`src/rtl/rnbip_rf_pkg.sv`:
```
// Shared encodings for the register-file sequencer: op codes, enable/mux codes, FSM states.
package rnbip_rf_pkg;

   typedef enum logic [1:0] {
      OP_LOAD = 2'd0,
      OP_MOVE = 2'd1,
      OP_READ = 2'd2,
      OP_ALU  = 2'd3
   } op_t;

   localparam logic [1:0] EN_IDLE = 2'b00;
   localparam logic [1:0] EN_WR   = 2'b01;
   localparam logic [1:0] EN_RD   = 2'b11;

   localparam logic [2:0] MUX_NONE = 3'b000;
   localparam logic [2:0] MUX_REG  = 3'b001;
   localparam logic [2:0] MUX_OR2  = 3'b010;
   localparam logic [2:0] MUX_ALU  = 3'b011;

   typedef enum logic [1:0] {
      S_IDLE = 2'd0,
      S_WR   = 2'd1,
      S_RD   = 2'd2,
      S_RDV  = 2'd3
   } state_t;

endpackage

```
`src/rtl/regfile_ctrl_if.sv`:
```
// Decode-request and ALU write-back handshake channels of the register-file sequencer.
interface regfile_ctrl_if #(
   parameter int AW = 3
) ();

   logic          op_valid;
   logic          op_ready;
   logic [1:0]    op_code;
   logic [AW-1:0] op_dst;
   logic [AW-1:0] op_src;
   logic          wb_valid;
   logic          wb_ready;
   logic [AW-1:0] wb_dst;

   modport master (
      output op_valid, op_code, op_dst, op_src, wb_valid, wb_dst,
      input  op_ready, wb_ready
   );

   modport slave (
      input  op_valid, op_code, op_dst, op_src, wb_valid, wb_dst,
      output op_ready, wb_ready
   );

endinterface

```
`src/rtl/rf_scoreboard.sv`:
```
// Per-register busy bits for in-flight ALU results, with two hazard lookup ports.
module rf_scoreboard #(
   parameter int NREG = 8,
   parameter int AW   = 3
) (
   input  logic            clk,
   input  logic            rst,
   input  logic            set_en,
   input  logic [AW-1:0]   set_idx,
   input  logic            clr_en,
   input  logic [AW-1:0]   clr_idx,
   input  logic [AW-1:0]   look_a,
   input  logic [AW-1:0]   look_b,
   output logic            busy_a,
   output logic            busy_b,
   output logic [NREG-1:0] busy_vec
);

   logic [NREG-1:0] busy;

   // Clear is applied last so it overrides a set to the same index.
   always_ff @(posedge clk or posedge rst) begin
      if (rst) begin
         busy <= '0;
      end else begin
         if (set_en) busy[set_idx] <= 1'b1;
         if (clr_en) busy[clr_idx] <= 1'b0;
      end
   end

   assign busy_a   = busy[look_a];
   assign busy_b   = busy[look_b];
   assign busy_vec = busy;

endmodule

```
`src/rtl/regfile_ctrl.sv`:
```
// Register-file sequencer/arbiter: write-back has priority over decode; busy scoreboard blocks hazards.
// Optional statistics counters are built when RFC_STATS_EN is defined.
module regfile_ctrl
   import rnbip_rf_pkg::*;
#(
   parameter int NREG  = 8,
   parameter int AW    = 3
`ifdef RFC_STATS_EN
   ,
   parameter int CNT_W = 16
`endif
) (
   input  logic            clk,
   input  logic            rst,
   regfile_ctrl_if.slave   bus,
   output logic            alu_start,
   output logic            rd_valid,
   output logic [1:0]      rf_enab,
   output logic [2:0]      rf_mux_sel,
   output logic [AW-1:0]   rf_reg_sel,
   output logic [AW-1:0]   rf_seg,
   output logic [NREG-1:0] busy_vec
`ifdef RFC_STATS_EN
   ,
   output logic [CNT_W-1:0] stall_cnt,
   output logic [CNT_W-1:0] op_cnt
`endif
);

   state_t        state, state_nxt;
   op_t           op;
   logic          busy_dst, busy_src, hazard;
   logic          op_acc, wb_acc;
   logic [1:0]    enab_nxt;
   logic [2:0]    mux_nxt;
   logic [AW-1:0] reg_sel_nxt, seg_nxt;
   logic          alu_start_nxt, rd_valid_nxt;

   assign op = op_t'(bus.op_code);

   rf_scoreboard #(.NREG(NREG), .AW(AW)) u_sb (
      .clk      (clk),
      .rst      (rst),
      .set_en   (op_acc && (op == OP_ALU)),
      .set_idx  (bus.op_dst),
      .clr_en   (wb_acc),
      .clr_idx  (bus.wb_dst),
      .look_a   (bus.op_dst),
      .look_b   (bus.op_src),
      .busy_a   (busy_dst),
      .busy_b   (busy_src),
      .busy_vec (busy_vec)
   );

   always_comb begin
      hazard = 1'b0;
      case (op)
         OP_LOAD: hazard = busy_dst;
         OP_MOVE: hazard = busy_src | busy_dst;
         OP_READ: hazard = busy_src;
         OP_ALU:  hazard = busy_dst;
         default: hazard = 1'b0;
      endcase
   end

   assign bus.wb_ready = (state == S_IDLE);
   assign bus.op_ready = (state == S_IDLE) && !bus.wb_valid && !hazard;

   always_comb begin
      state_nxt     = state;
      enab_nxt      = EN_IDLE;
      mux_nxt       = rf_mux_sel;
      reg_sel_nxt   = rf_reg_sel;
      seg_nxt       = rf_seg;
      alu_start_nxt = 1'b0;
      rd_valid_nxt  = 1'b0;
      op_acc        = 1'b0;
      wb_acc        = 1'b0;
      case (state)
         S_IDLE: begin
            if (bus.wb_valid) begin
               wb_acc    = 1'b1;
               state_nxt = S_WR;
               enab_nxt  = EN_WR;
               mux_nxt   = MUX_ALU;
               seg_nxt   = bus.wb_dst;
            end else if (bus.op_valid && !hazard) begin
               op_acc = 1'b1;
               case (op)
                  OP_LOAD: begin
                     state_nxt = S_WR;
                     enab_nxt  = EN_WR;
                     mux_nxt   = MUX_OR2;
                     seg_nxt   = bus.op_dst;
                  end
                  OP_MOVE: begin
                     state_nxt   = S_WR;
                     enab_nxt    = EN_WR;
                     mux_nxt     = MUX_REG;
                     reg_sel_nxt = bus.op_src;
                     seg_nxt     = bus.op_dst;
                  end
                  OP_READ: begin
                     state_nxt = S_RD;
                     enab_nxt  = EN_RD;
                     seg_nxt   = bus.op_src;
                  end
                  default: alu_start_nxt = 1'b1;
               endcase
            end
         end
         S_WR:  state_nxt = S_IDLE;
         // Second read cycle: address held, file output now valid.
         S_RD: begin
            state_nxt    = S_RDV;
            enab_nxt     = EN_RD;
            rd_valid_nxt = 1'b1;
         end
         S_RDV: state_nxt = S_IDLE;
         default: state_nxt = S_IDLE;
      endcase
   end

   always_ff @(posedge clk or posedge rst) begin
      if (rst) begin
         state      <= S_IDLE;
         rf_enab    <= EN_IDLE;
         rf_mux_sel <= MUX_NONE;
         rf_reg_sel <= '0;
         rf_seg     <= '0;
         alu_start  <= 1'b0;
         rd_valid   <= 1'b0;
      end else begin
         state      <= state_nxt;
         rf_enab    <= enab_nxt;
         rf_mux_sel <= mux_nxt;
         rf_reg_sel <= reg_sel_nxt;
         rf_seg     <= seg_nxt;
         alu_start  <= alu_start_nxt;
         rd_valid   <= rd_valid_nxt;
      end
   end

`ifdef RFC_STATS_EN
   function automatic logic [CNT_W-1:0] sat_inc(input logic [CNT_W-1:0] v);
      return (&v) ? v : v + {{(CNT_W-1){1'b0}}, 1'b1};
   endfunction

   always_ff @(posedge clk or posedge rst) begin
      if (rst) begin
         stall_cnt <= '0;
         op_cnt    <= '0;
      end else begin
         if (bus.op_valid && !bus.op_ready) stall_cnt <= sat_inc(stall_cnt);
         if (op_acc || wb_acc)              op_cnt    <= sat_inc(op_cnt);
      end
   end
`endif

endmodule
```
`src/flat_wrapper.sv`:
```
// flat-port wrapper written by rule: the top's interface ports become plain ports
module regfile_ctrl_flat import rnbip_rf_pkg::*;
#(
   parameter int NREG  = 8,
   parameter int AW    = 3

)
  (clk, rst, alu_start, rd_valid, rf_enab, rf_mux_sel, rf_reg_sel, rf_seg, busy_vec, bus_op_valid, bus_op_code, bus_op_dst, bus_op_src, bus_wb_valid, bus_wb_dst, bus_op_ready, bus_wb_ready);
  regfile_ctrl_if #(.AW(AW)) bus_i ();
  input  logic clk;
  input  logic rst;
  output logic alu_start;
  output logic rd_valid;
  output logic [1:0] rf_enab;
  output logic [2:0] rf_mux_sel;
  output logic [AW-1:0] rf_reg_sel;
  output logic [AW-1:0] rf_seg;
  output logic [NREG-1:0] busy_vec;
  input wire logic [$bits(bus_i.op_valid)-1:0] bus_op_valid;
  input wire logic [$bits(bus_i.op_code)-1:0] bus_op_code;
  input wire logic [$bits(bus_i.op_dst)-1:0] bus_op_dst;
  input wire logic [$bits(bus_i.op_src)-1:0] bus_op_src;
  input wire logic [$bits(bus_i.wb_valid)-1:0] bus_wb_valid;
  input wire logic [$bits(bus_i.wb_dst)-1:0] bus_wb_dst;
  output wire logic [$bits(bus_i.op_ready)-1:0] bus_op_ready;
  output wire logic [$bits(bus_i.wb_ready)-1:0] bus_wb_ready;
  assign bus_i.op_valid = bus_op_valid;
  assign bus_i.op_code = bus_op_code;
  assign bus_i.op_dst = bus_op_dst;
  assign bus_i.op_src = bus_op_src;
  assign bus_i.wb_valid = bus_wb_valid;
  assign bus_i.wb_dst = bus_wb_dst;
  assign bus_op_ready = bus_i.op_ready;
  assign bus_wb_ready = bus_i.wb_ready;
  regfile_ctrl #(.NREG(NREG), .AW(AW)) u_core (.clk(clk), .rst(rst), .bus(bus_i), .alu_start(alu_start), .rd_valid(rd_valid), .rf_enab(rf_enab), .rf_mux_sel(rf_mux_sel), .rf_reg_sel(rf_reg_sel), .rf_seg(rf_seg), .busy_vec(busy_vec));
endmodule
```
`config.mk`:
```
export PLATFORM = ihp-sg13g2
export DESIGN_NAME = regfile_ctrl_flat
export DESIGN_NICKNAME = d
export VERILOG_FILES = /design/src/rtl/rnbip_rf_pkg.sv /design/src/rtl/regfile_ctrl_if.sv /design/src/rtl/rf_scoreboard.sv /design/src/rtl/regfile_ctrl.sv /design/src/flat_wrapper.sv
export SDC_FILE = /design/constraint.sdc
export NUM_CORES = 1
export LEC_CHECK = 0
export BUFFER_PORTS_ARGS = -buffer_cell sg13g2_buf_2
export CAP_MARGIN = 40
export CELL_PAD_IN_SITES_DETAIL_PLACEMENT = 2
export CELL_PAD_IN_SITES_GLOBAL_PLACEMENT = 2
export CORE_MARGIN = 30
export CORE_UTILIZATION = 30
export DETAILED_ROUTE_END_ITERATION = 8
export HOLD_SLACK_MARGIN = 0.06
export PLACE_DENSITY_LB_ADDON = 0.08
export SYNTH_ARGS = -nofsm -noshare
export SYNTH_HDL_FRONTEND = slang
export SYNTH_SLANG_ARGS = --single-unit
```
`constraint.sdc`:
```
create_clock -name clk -period 1.2 [get_ports clk]
set_input_delay 0.18 -clock clk [delete_from_list [all_inputs] [get_ports clk]]
set_output_delay 0.18 -clock clk [all_outputs]
set_load 0.02 [all_outputs]
```
==> After elaboration in Yosys (flattened, before gate mapping) <==
Index checks and enable logic that the tools add are counted.
{ "classes": {"reduce_logical": 21, "n_bitwise": 5, "n_mux": 35, "n_eq_ne": 8, "order_cmp": 5} }
{ "ops": {"columns": ["op", "n"], "rows": [
  ["8-bit 2-to-1 mux", 2],
  ["1-bit 2-to-1 mux", 14],
  ["3-bit by 4-bit < comparator with 1-bit output (second input constant)", 3],
  ["3-bit 2-to-1 mux", 4],
  ["2-bit one-hot mux with 2 select lines", 3],
  ["3-bit one-hot mux with 2 select lines", 2],
  ["8-bit AND", 1],
  ["2-bit equality test (second input constant)", 4],
  ["2-bit 2-to-1 mux", 4],
  ["8-bit inverter", 1],
  ["8-bit bitwise OR", 1],
  ["1-bit binary-select mux with 3-bit select", 2],
  ["1-bit demux with 3-bit select", 2],
  ["3-bit by 1-bit >= comparator with 1-bit output (second input constant)", 2],
  ["1-bit logical AND", 6],
  ["2-bit one-hot mux with 3 select lines", 1],
  ["3-bit AND reduction", 2],
  ["3-bit nonzero test", 2],
  ["2-bit OR reduction", 3],
  ["2-bit by 1-bit equality test with 1-bit output (second input constant)", 2],
  ["2-bit zero test", 2],
  ["4-bit by 3-bit != test with 1-bit output (second input constant)", 1],
  ["4-bit AND reduction", 1],
  ["3-bit by 2-bit != test with 1-bit output (second input constant)", 1],
  ["7 further kinds", 8]
]} }
{ "totals": {"out_inout_bits": 23, "wordCells": 82, "regBits": 23, "input_bits": 15} }

==> Logic depth before layout (Yosys ltp) <==
Gate-level depths: netlist of the first run.
{ "depth": {"ltp_word": 13, "ltp_mapped": 6, "mapped_depth_nobuf": 6} }

==> By module <==
A second synthesis of the first run with hierarchy kept.
{ "unflattened": {"hier_cells": 120, "hier_area_um2": 2161.0} }
{ "by_module_without_submodules": {"columns": ["mod", "area_per_inst_um2", "cells_per_inst", "n_inst", "seq_area_each_um2"], "rows": [
  ["regfile_ctrl", 1320.9, 77, 1, 685.8],
  ["rf_scoreboard", 840.1, 43, 1, 391.9]
]} }

==> Worst setup path before layout of the first run <==
Ideal clock, no wire load.
{ "synth_timing": {"kind": "flip-flop to flip-flop", "startpoint": "register u_core.u_sb.busy[2] (netlist: u_core.u_sb.busy_vec[2])", "endpoint": "register u_core.rf_seg[0]", "setup_time_ns": 0.122, "stages_incl_launch_ff": 7, "period_less_slack_ns": 1.206, "required_ns": 1.078, "path_slack_ns": -0.006, "path_buffers": 0, "arrival_time_ns": 1.084, "cell_sequence": "dfrbpq_1 > mux4_1 > nor2_1 > nor4_2 > nor4_1 > a22oi_1 > mux2_1"} }
{ "synth_between": {"elab_chain_cells": 8, "elab_cells_between_ends": 10, "cone_classes": "5 x mux; 1 x bitwise; 4 x reduce/logical"} }
{ "synth_rtl": {"columns": ["element", "line", "source"], "rows": [
  ["start, declared", "rf_scoreboard.sv:19", "logic [NREG-1:0] busy;"],
  ["start signal, assigned", "rf_scoreboard.sv:24", "busy <= '0;"],
  ["start signal, assigned by index", "rf_scoreboard.sv:26", "if (set_en) busy[set_idx] <= 1'b1;"],
  ["start signal, assigned by index", "rf_scoreboard.sv:27", "if (clr_en) busy[clr_idx] <= 1'b0;"],
  ["1-bit binary-select mux with 3-bit select (on tied branches)", "rf_scoreboard.sv:32, rf_scoreboard.sv:31", null],
  ["1-bit 2-to-1 mux (on tied branches)", "rf_scoreboard.sv:32, rf_scoreboard.sv:31", null],
  ["1-bit bitwise OR", "regfile_ctrl.sv:59", "OP_MOVE: hazard = busy_src | busy_dst;"],
  ["1-bit one-hot mux with 3 select lines *", "regfile_ctrl.sv:57", "case (op)"],
  ["1-bit zero test *", "regfile_ctrl.sv:87", "end else if (bus.op_valid && !hazard) begin"],
  ["1-bit logical AND *", "regfile_ctrl.sv:87", null],
  ["2-bit nonzero test (no source line) *", null, null],
  ["3-bit AND reduction (no source line) *", null, null],
  ["end signal, assigned", "regfile_ctrl.sv:138", "rf_seg <= seg_nxt;"],
  ["end, declared", "regfile_ctrl.sv:21", "output logic [AW-1:0] rf_seg,"]
]} }
Every way passes the cells marked *; elsewhere a longest branch is shown, timed or not. The select of a mux whose other input is x is not followed.
A chain may end at the register's enable or synchronous reset.

==> Worst setup path after layout of the first run <==
{ "layout_timing": {"startpoint": "register u_core.u_sb.busy[3] (netlist: u_core.u_sb.busy_vec[3])", "endpoint": "output bus_op_ready"} }
{ "layout_between": {"elab_chain_cells": 6, "elab_cells_between_ends": 8, "cone_classes": "5 x mux; 1 x bitwise; 2 x reduce/logical"} }
{ "layout_rtl": {"columns": ["element", "line", "source"], "rows": [
  ["1-bit binary-select mux with 3-bit select (on tied branches)", "rf_scoreboard.sv:32, rf_scoreboard.sv:31", null],
  ["1-bit 2-to-1 mux (on tied branches)", "rf_scoreboard.sv:32, rf_scoreboard.sv:31", null],
  ["1-bit bitwise OR", "regfile_ctrl.sv:59", null],
  ["1-bit one-hot mux with 3 select lines *", "regfile_ctrl.sv:57", null],
  ["1-bit zero test *", "regfile_ctrl.sv:67", "assign bus.op_ready = (state == S_IDLE) && !bus.wb_valid && !hazard;"],
  ["1-bit logical AND *", "regfile_ctrl.sv:67", null],
  ["end, declared", "flat_wrapper.sv:25", "output wire logic [$bits(bus_i.op_ready)-1:0] bus_op_ready;"]
]} }
Marks and branches as above.

==> results of run 1 <==
==> logic make-up after synthesis <==
logic type	after synthesis
multiplexers	11
AO/OA/AOI/OAI	31
buffers and inverters	11
AND/OR/NAND/NOR	55
XOR/XNOR	1
flip-flops	22
other	1
==> registers in the layout (all words and copies together) (netlist names) <==
signal                flops
u_core.u_sb.busy_vec      8
u_core.rf_mux_sel         2
u_core.state              2
u_core.rf_reg_sel         3
u_core.alu_start          1
u_core.rf_enab            2
u_core.rf_seg             3
u_core.rd_valid           1
==> cell usage after synthesis, drive strengths merged <==
library cell / number / area (sq um)
tielo: 1 / 7.26
nand3b: 3 / 38.1
dfrbpq: 22 / 1080
nand3: 2 / 18.1
inv: 8 / 43.5
buf: 3 / 21.8
nand4: 3 / 32.7
nand2: 8 / 61.7
and2: 2 / 18.1
nor4: 3 / 43.5
nor2: 12 / 90.7
and4: 2 / 29.0
o21ai: 9 / 81.6
xnor2: 1 / 14.5
or4: 1 / 14.5
or2: 1 / 9.07
and3: 2 / 25.4
mux2: 10 / 181
a22oi: 2 / 21.7
a21oi: 18 / 163
mux4: 1 / 38.1
nand2b: 6 / 54.4
nor2b: 8 / 79.8
nor3: 2 / 18.1
a221oi: 2 / 29.0
==> per-layer routing <==
metal,GRT usage,part of all wire,up-vias
Metal1,-,-,664
Metal2,0.0963,0.50,604
Metal3,0.0759,0.47,20
Metal4,0,0.022,0
Metal5,0,0,-
==> through the flow <==
stage               worst slack (ps)  hold WS (ps)  power (mW)  setup TNS, ps
global route                    -137           225        2.06          -1090
finish                         -56.7           233        1.97           -316
global placement                -162           305        1.63           -924
floorplan                       2.21           289        1.42              0
CTS                            -58.5           224        1.99           -147
detailed placement              -198           310        1.63          -1610
==> final timing paths <==
check / depth (start not counted) / endpoint / start / slack [ps]
hold / removal: 2 / u_core.rf_reg_sel[2] / bus_op_src[2] / 230
setup / recovery: 7 / bus_op_ready / u_core.u_sb.busy_vec[3] / -60
max in group asynchronous: 3 / u_core.rd_valid / rst / 540
min in group asynchronous: 2 / u_core.rf_mux_sel[0] / rst / 360
hold reg to reg: 1 / u_core.rf_seg[0] / u_core.rf_seg[0] / 320
setup reg to reg: 7 / u_core.rf_mux_sel[1] / u_core.u_sb.busy_vec[0] / -40
==> critical path, stage by stage, from the launching register on <==
cell	delay (ps)
dfrbpq_2	200
buf_1	60
mux4_1	170
nor2_2	40
nor4_2	170
nand2b_1	130
nor2b_2	40
buf_8	80
==> report_power, final <==
group | internal, mW | switching, mW
Clock | 0.159 | 0.171
Combinational | 0.210 | 0.247
Sequential | 1.14 | 0.0443
==> repair_timing <==
action / CTS / global route
resized for setup: 5 / 11
setup buffers: 9 / 3
hold endpoints to repair: 0 / 0
endpoints found under the setup margin: 9 / 19
pin swaps: 7 / 3
==> area by class of cell <==
type,instances,share of cell area
flip-flops and latches,22,0.360
clock buffers,5,0.0241
tie cells,1,0.00241
multi-input cells,98,0.365
clock inverters,2,0.00361
repair buffers,82,0.231
inverters,8,0.0144
==> summary.txt, run 1 <==
Drt
  – Antenna-violating nets left: 0
  – Initial DRC Count: 80
  – WL Metal3: 3.15 mm
  – WL Metal2: 3.35 mm
  – DRC: 0
  – Vias per cell: 5.91
  – First-pass DRT Iterations: 4
  – Routed via count: 1288
  – Wire length per cell: 30.5 microns
  – Final WL: 6.64 mm
  – Routed length on Metal4: 145 microns

Cells and area
  – Final core utilization: 0.424
  – Synth-to-Final Area Change: 36.1%
  – Share of post-route cells with drive strength above 1: 0.298
  – Multi-input combinational cell area: 1100 sq um
  – Final instance area: 3010 sq um
  – Register area: 1090 sq um
  – Most common cell after layout, fill and taps aside: buf_2
  – Antenna Cells: 0
  – Non-Filler Instances: 218
  – Most frequent cells in the layout: buf_2, buf_1, dfrbpq_1
  – Final layout net count: 233
  – Filler cell count: 494

Synth
  – Avg Cell Area, Syn: 16.8 sq um
  – Synthesized netlist net count: 147
  – XOR/XNOR Fraction of Synth Area: 0.00656
  – Mapped cell area: 2210 sq um
  – Syn Inst Count: 132
  – Compound-cell area share of the yosys netlist: 0.134
  – Syn. warnings: 1
  – Seq/Total Area, Yosys: 0.487
  – Fraction of the mapped netlist area in simple logic gates: 0.241
  – Largest family of logic cells by synthesized area: simple AND/OR/NAND/NOR gates
  – Mux contribution to synthesized area: 0.0992
  – Library cells used by synthesis: 29
  – FF+latch count, synth: 22

STA
  – Slew @ Worst Pin: 228 ps
  – Final Skew: 6.33 ps
  – Min Tclk post-route: 1260 ps
  – Max Slew Vio Count: 0
  – Fmax: 796 MHz
  – Slew HR: 0.909
  – Setup WS post-layout: -56.7 ps
  – Pins over their fanout limit: 0
  – Fin crit share: 1.05
  – Final hold viol count: 0
  – RSZ-0062 raised after global routing: true
  – Finish-stage setup viols: 9

Setup path
  – Crit path required time: 1020 ps
  – Worst Path Max Fanout: 4
  – Critical Path Sink Type: output port
  – Arrival @ worst endpoint: 1080 ps
  – CP Class: flip-flop to output port
  – Startpoint type of the worst setup path: flip-flop

Floorplanning
  – Well Taps: 0
  – Die width: 146 microns
  – DIE AREA: 21300 sq um
  – # rows: 22
  – Starting density of the core: 0.312
  – Die Y: 146 microns
  – Io pins: 38
  – Core footprint: 7110 sq um

Clock network
  – H-tree depth: 2
  – Clk sink count: 22
  – Cts hold-fix bufs: 0
  – Clk root buf: buf_4
  – CTS tree: done
  – Register clock-pin slew on the reported worst setup and hold paths: 40 ps
  – CTS Buf Count: 5
  – Clock latency on the worst-skew pair: 190 ps
  – Max clock buf depth: 2

Global route
  – GRT Resource Usage Total: 0.0426
  – Largest net degree at the start of global routing: 9
  – Gr ovfl total: 0
  – Vias in the first global route: 1451
  – Wire length of the first global-routing pass: 9.95 mm
  – Antenna violations before repair: 0

Outcome
  – Violated checks: negative setup slack
  – Outcome: finished with violations

Placement
  – Routability Congestion: 0.504
  – IO Port Bufs: 36
  – Placed inst area: 2780 sq um
  – Placed insts: 201
  – HPWL Detailed: 5.42 mm

Power and ir drop
  – Lkg Pwr: 264 nW
  – PwrDens: 654 nW/um^2
  – Worst ir drop on vdd: 6390 uV

Job
  – Max-Cap Viols: 0

Worst hold path
  – Hold Crit Class: input port to flip-flop
Power figures use the tool's default switching activity.
==> inputs of run 2 (changes only) <==
- CTS_BUF_LIST: not set -> sg13g2_buf_16
==> run 2 against run 1 <==
The run still ends with negative setup slack unresolved. Register-to-register slack better by 30 ps. Setup slack better by 20 ps. Design area is 7.5% higher. Via count is 0.31% higher. Critical path type unchanged. Largest cell class unchanged. Largest power group unchanged. Highest routed layer is now Metal3.
==> summary.txt, run 2 (same netlist as run 1, synthesis figures left out) <==
Drt
  – WL Metal2: 3.54 mm (+5.6%)
  – Routed length on Metal4: 0 microns (-100%)
  – Initial DRC Count: 53 (-34%)
  – Vias per cell: 5.85 (-1.1%)
  – First-pass DRT Iterations: 2 (-2)
  – Routed via count: 1292 (+0.31%)
  – Final WL: 6.74 mm (+1.5%)
  – Antenna-violating nets left: 0 (unchanged)
  – Wire length per cell: 30.5 microns (about the same)
  – WL Metal3: 3.20 mm (+1.7%)
  – DRC: 0 (unchanged)

Cells and area
  – Most common cell after layout, fill and taps aside: buf_2
  – Antenna Cells: 0 (unchanged)
  – Final core utilization: 0.456 (+0.0319)
  – Filler cell count: 473 (-4.3%)
  – Max reg flops: 8 (unchanged)
  – Final layout net count: 236 (+1.3%)
  – Share of post-route cells with drive strength above 1: 0.317 (+0.0186)
  – Synth-to-Final Area Change: 46.4%
  – Final instance area: 3240 sq um (+7.5%)
  – Most frequent cells in the layout: buf_2, buf_1, a21oi_1, dfrbpq_1

Clock network
  – Register clock-pin slew on the reported worst setup and hold paths: 20 ps (-20 ps)
  – Cts hold-fix bufs: 0 (unchanged)
  – Max clock buf depth: 2 (unchanged)
  – Clk sink count: 22 (unchanged)
  – H-tree depth: 2 (unchanged)
  – CTS Buf Count: 5 (unchanged)
  – Clock latency on the worst-skew pair: 130 ps (-60 ps)
  – CTS tree: done
  – Clk root buf: buf_16

Placement
  – HPWL Detailed: 5.42 mm (unchanged)
  – IO Port Bufs: 36 (unchanged)
  – Placed inst area: 2780 sq um (unchanged)
  – Routability Congestion: 0.504 (unchanged)

Floorplanning
  – Die Y: 146 microns (unchanged)
  – Io pins: 38 (unchanged)
  – Starting density of the core: 0.312 (unchanged)
  – Well Taps: 0 (unchanged)
  – DIE AREA: 21300 sq um (unchanged)
  – Core footprint: 7110 sq um (unchanged)
  – Die width: 146 microns (unchanged)
  – # rows: 22 (unchanged)

Setup path
  – CP Class: flip-flop to output port
  – Crit path required time: 1020 ps (about the same)
  – Slack of the worst reg-to-reg path: -10 ps (+30 ps)
  – Startpoint type of the worst setup path: flip-flop
  – RR Startpoint: u_core.u_sb.busy_vec[0]
  – Arrival @ worst endpoint: 1060 ps (-20 ps)
  – R2R cell count: 8 (+1)
  – Critical Path Sink Type: output port
  – Worst Path Max Fanout: 2 (-2)
  – FF-to-FF End: u_core.rf_seg[1]

STA
  – Max Slew Vio Count: 0 (unchanged)
  – Final hold viol count: 0 (unchanged)
  – Fin crit share: 1.03 (-0.0170)
  – Slew HR: 0.908 (about the same)
  – RSZ-0062 raised after global routing: true
  – Pins over their fanout limit: 0 (unchanged)
  – Setup WS post-layout: -36.3 ps (+20.4 ps)
  – Fmax: 809 MHz (+1.7%)
  – Final Skew: 1.71 ps (-4.62 ps)
  – Min Tclk post-route: 1240 ps (-20.4 ps)
  – Slew @ Worst Pin: 230 ps (+2.16 ps)
  – Finish-stage setup viols: 5 (-4)

Power and ir drop
  – PwrDens: 773 nW/um^2 (+18%)
  – Worst ir drop on vdd: 5420 uV (-15%)
  – Lkg Pwr: 259 nW (-2.3%)

Outcome
  – Violated checks: negative setup slack
  – Outcome: finished with violations

Global route
  – Gr ovfl total: 0 (unchanged)
  – Wire length of the first global-routing pass: 9.98 mm (+0.29%)
  – GRT Resource Usage Total: 0.0428 (+0.000276)
  – Antenna violations before repair: 0 (unchanged)
  – Vias in the first global route: 1431 (-1.4%)
  – Largest net degree at the start of global routing: 9 (unchanged)

Worst hold path
  – Hold path startpoint: bus_op_src[2]
  – Hold Crit Class: input port to flip-flop
  – Hold path cells: 2 (unchanged)
  – Hold path endpoint: u_core.rf_reg_sel[2]

Job
  – Max-Cap Viols: 0 (unchanged)
## run 2: stage by stage
step                      setup WS (ps)  setup TNS [ps]  hold WS [ps]  std cells  total power [mW]
after detailed placement           -198           -1610           310        201              1.63
final                             -36.3           -64.5           295        221              2.50
after global placement             -162            -924           305        201              1.63
after global routing               -105            -597           288        221              2.60
after floorplan                    2.21               0           289        132              1.42
after CTS                         -20.7           -49.3           280        217              2.52
## run 2: worst max-delay path by stage
stage | cells after the start | slack [ps] | end | startpoint
floorplan | 6 | 2 | u_core.rf_seg[0] | u_core.u_sb.busy_vec[2]
global route | 8 | -110 | bus_op_ready | u_core.u_sb.busy_vec[3]
CTS | 6 | -20 | bus_op_ready | u_core.u_sb.busy_vec[6]
global placement | 7 | -160 | u_core.rf_seg[2] | bus_op_dst[2]
finish | 8 | -40 | bus_op_ready | u_core.u_sb.busy_vec[3]
detailed placement | 7 | -200 | u_core.rf_seg[1] | bus_op_dst[2]
## run 2: cell type report
cell class / count / area [sq um] / share of cell area
timing repair buffer: 85 / 755 / 0.233
sequential: 22 / 1090 / 0.335
clock buffer: 5 / 227 / 0.0700
inverter: 8 / 43.5 / 0.0134
tie: 1 / 7.26 / 0.00224
multi-input combinational: 98 / 1110 / 0.343
clock inverter: 2 / 10.9 / 0.00336
## run 2: repair_timing
item | in CTS | in global routing
endpoints found under the setup margin | 9 | 16
setup buffers | 9 | 4
endpoints found under the hold margin | 0 | 0
pin swaps | 7 | 8
resized for setup | 12 | 11
## run 2: power breakdown
| part | switching (mW) | internal, mW | total, mW |
|---|---|---|---|
| registers | 0.0440 | 1.15 | 1.19 |
| logic | 0.250 | 0.216 | 0.465 |
| clock network | 0.237 | 0.611 | 0.849 |
## run 2: worst max-delay path: stages (launching register included)
cell and delay (ps):
dfrbpq_2 190, buf_8 80, a221oi_1 140, o21ai_1 100, buf_2 100, nand2_2 40, buf_2 80, nor2b_2 110
buf_8 90
## run 2: metal layers
layer / vias up / GRT usage / part of all wire
Metal1: 672 / - / -
Metal4: 0 / 0 / 0
Metal3: 0 / 0.0759 / 0.48
Metal5: - / 0 / 0
Metal2: 620 / 0.0975 / 0.52
==> inputs of run 3 (changes only) <==
- SETUP_SLACK_MARGIN: not set -> 0.1
==> run 3 against run 2 <==
The flow still finishes with violations (negative setup slack). Largest power group unchanged. Hold slack improved by 12 ps. Via count increased by 3.3%. Clock-buffer cell count unchanged. Setup slack got worse by 64 ps. Clock skew about the same. Clock power increased by 2%. Die area unchanged. Critical path type is now flip-flop to flip-flop. Critical endpoint is now u_core.rf_reg_sel[1]. Routed wire length increased by 9.4%.
==> summary.txt, run 3 (same netlist as run 1, synthesis figures left out) <==
Power and ir drop
  – Psw: 0.564 mW (+6.3%)
  – Pint: 1.99 mW (+0.94%)
  – PwrDens: 740 nW/um^2 (-4.3%)
  – Lkg Pwr: 245 nW (-5.3%)
  – Switching share of power: 0.221 (+0.00879)
  – Sequential share of power: 0.467 (-0.008)
  – Worst ir drop on vdd: 4020 uV (-26%)
  – Comb power frac: 0.195 (+0.009)
  – Clock share of power: 0.338 (about the same)
  – Pwr Total: 2.56 mW (+2.1%)

Clock network
  – CTS tree: done
  – Clock latency on the worst-skew pair: 140 ps (about the same)
  – CTS Buf Count: 5 (unchanged)
  – Clk root buf: buf_16
  – Register clock-pin slew on the reported worst setup and hold paths: 20 ps (about the same)
  – Max clock buf depth: 2 (unchanged)
  – Clk sink count: 22 (unchanged)
  – Cts hold-fix bufs: 0 (unchanged)
  – H-tree depth: 2 (unchanged)

Setup path
  – Startpoint type of the worst setup path: flip-flop
  – Crit path required time: 1220 ps (+200 ps)
  – Arrival @ worst endpoint: 1320 ps (+260 ps)
  – R2R cell count: 9 (+1)
  – Critical Path Max Stage Delay: 220 ps (+30 ps)
  – Critical Path Sink Type: flip-flop
  – Crit path cell chain: mux4_1, nor2_2, nor4_2, buf_2, buf_2, nor2_2, nand4_1, buf_4, mux2_1
  – Worst Path Max Fanout: 4 (+2)
  – Slowest stage cell, crit path: mux4_1
  – CP Class: flip-flop to flip-flop

STA
  – Hold WS: 306 ps (+11.6 ps)
  – Slew HR: 0.891 (-0.0168)
  – Finish-stage setup viols: 17 (+12)
  – Slew @ Worst Pin: 272 ps (+42.0 ps)
  – Setup WS post-layout: -99.8 ps (-63.5 ps)
  – Pins over their fanout limit: 0 (unchanged)
  – Final hold viol count: 0 (unchanged)
  – Min Tclk post-route: 1300 ps (+63.5 ps)
  – RSZ-0062 raised after global routing: true
  – Fmax: 769 MHz (-4.9%)
  – Final Skew: 1.45 ps (-0.264 ps)
  – Fin crit share: 1.08 (+0.0529)
  – Setup TNS: -1100 ps (-1030 ps)
  – Max Slew Vio Count: 0 (unchanged)

Floorplanning
  – DIE AREA: 21300 sq um (unchanged)
  – # rows: 22 (unchanged)
  – Well Taps: 0 (unchanged)
  – Core footprint: 7110 sq um (unchanged)
  – Die Y: 146 microns (unchanged)
  – Die width: 146 microns (unchanged)
  – Starting density of the core: 0.312 (unchanged)
  – Io pins: 38 (unchanged)

Cells and area
  – Most common cell after layout, fill and taps aside: buf_1
  – Share of post-route cells with drive strength above 1: 0.371 (+0.0546)
  – Final layout net count: 251 (+6.4%)
  – Final core utilization: 0.486 (+0.0304)
  – Most frequent cells in the layout: buf_1, buf_2, dfrbpq_1
  – Non-Filler Instances: 237 (+7.2%)
  – Antenna Cells: 0 (unchanged)
  – Filler cell count: 472 (-0.21%)
  – Multi-input combinational cell area: 1180 sq um (+6.5%)
  – Synth-to-Final Area Change: 56.1%
  – Register area: 1090 sq um (+0.33%)
  – Max reg flops: 8 (unchanged)

Drt
  – Antenna-violating nets left: 0 (unchanged)
  – DRC: 0 (unchanged)
  – First-pass DRT Iterations: 4 (+2)
  – Routed via count: 1335 (+3.3%)
  – Final WL: 7.37 mm (+9.4%)
  – Wire length per cell: 31.1 microns (+2.0%)
  – Vias per cell: 5.63 (-3.6%)
  – Initial DRC Count: 54 (+1.9%)

Placement
  – Placed insts: 207 (+3.0%)
  – IO Port Bufs: 36 (unchanged)
  – Routability Congestion: 0.494 (-1.8%)
  – HPWL Detailed: 5.47 mm (+0.92%)

Job
  – Max-Cap Viols: 0 (unchanged)

Worst hold path
  – Hold path cells: 3 (+1)
  – Hold Crit Class: input port to flip-flop

Global route
  – Antenna violations before repair: 0 (unchanged)
  – Vias in the first global route: 1513 (+5.7%)
  – Gr ovfl total: 0 (unchanged)
  – Wire length of the first global-routing pass: 10.7 mm (+6.9%)
  – GRT Resource Usage Total: 0.0450 (+0.00212)
  – Largest net degree at the start of global routing: 9 (unchanged)

Outcome
  – Outcome: finished with violations
  – Violated checks: negative setup slack
[run 3: cell types whose count changed in the layout (fill, tap and decap cells not counted), moves of 2 or more]
cell	delta
nor2_1	-2
nor2_2	+2
a21oi_2	+12
dfrbpq_1	-2
buf_1	+13
buf_2	+2
dfrbpq_2	+2
a21oi_1	-12
[run 3: timing repair]
| item | 4_1_cts | 5_1_grt |
|---|---|---|
| setup buffers | 15 | 7 |
| resized for setup | 15 | 22 |
| endpoints found under the setup margin | 18 | 23 |
| hold endpoints to repair | 0 | 0 |
| pin swaps | 15 | 17 |
[run 3: final timing paths]
path,start,endpoint,slack (ps)
worst min-delay path,bus_wb_dst[2],u_core.u_sb.busy_vec[0],310
worst max-delay path,u_core.u_sb.busy_vec[3],u_core.rf_reg_sel[1],-100
worst max register to register,u_core.u_sb.busy_vec[3],u_core.rf_reg_sel[1],-100
worst min register to register,u_core.u_sb.busy_vec[0],u_core.u_sb.busy_vec[0],310
min in group asynchronous,rst,u_core.u_sb.busy_vec[1],410
max in group asynchronous,rst,u_core.rf_reg_sel[0],450
[run 3: per-layer routing]
metal,share of wire,global-route usage,vias to the layer above,wire length [microns]
Metal5,0,0,-,0
Metal3,0.42,0.0718,18,3120
Metal1,-,-,695,-
Metal2,0.55,0.112,622,4090
Metal4,0.021,0,0,155
[run 3: area by class of cell]
cell class / count / area share
timing repair buffer: 100 / 0.257
clock inverter: 3 / 0.00472
clock buffer: 5 / 0.0656
multi-input combinational: 98 / 0.342
sequential: 22 / 0.315
tie: 1 / 0.00210
inverter: 8 / 0.0126
[run 3: power by group through the flow]
stage               Clock, mW  Combinational, mW  Sequential, mW
CTS                     0.874              0.475            1.19
detailed placement          0              0.446            1.20
global placement            0              0.435            1.19
global route            0.901              0.544            1.20
floorplan                   0              0.163            1.25
finish                  0.864              0.499            1.19
[run 3: stage by stage]
step | worst slack (ps) | instance area [sq um]
2_1_floorplan | 63.1 | 2220
3_5_place_dp | -226 | 2830
4_1_cts | -75.4 | 3270
5_1_grt | -167 | 3460
3_3_place_gp | -162 | 2830
6_report | -99.8 | 3460
[run 3: worst max-delay path: cells and delay by family, from the launching register on]
family	cells	cell delay [ps]
DFF	1	190
buffers and inverters	3	320
and+or+nand+nor	4	320
muxes	2	350
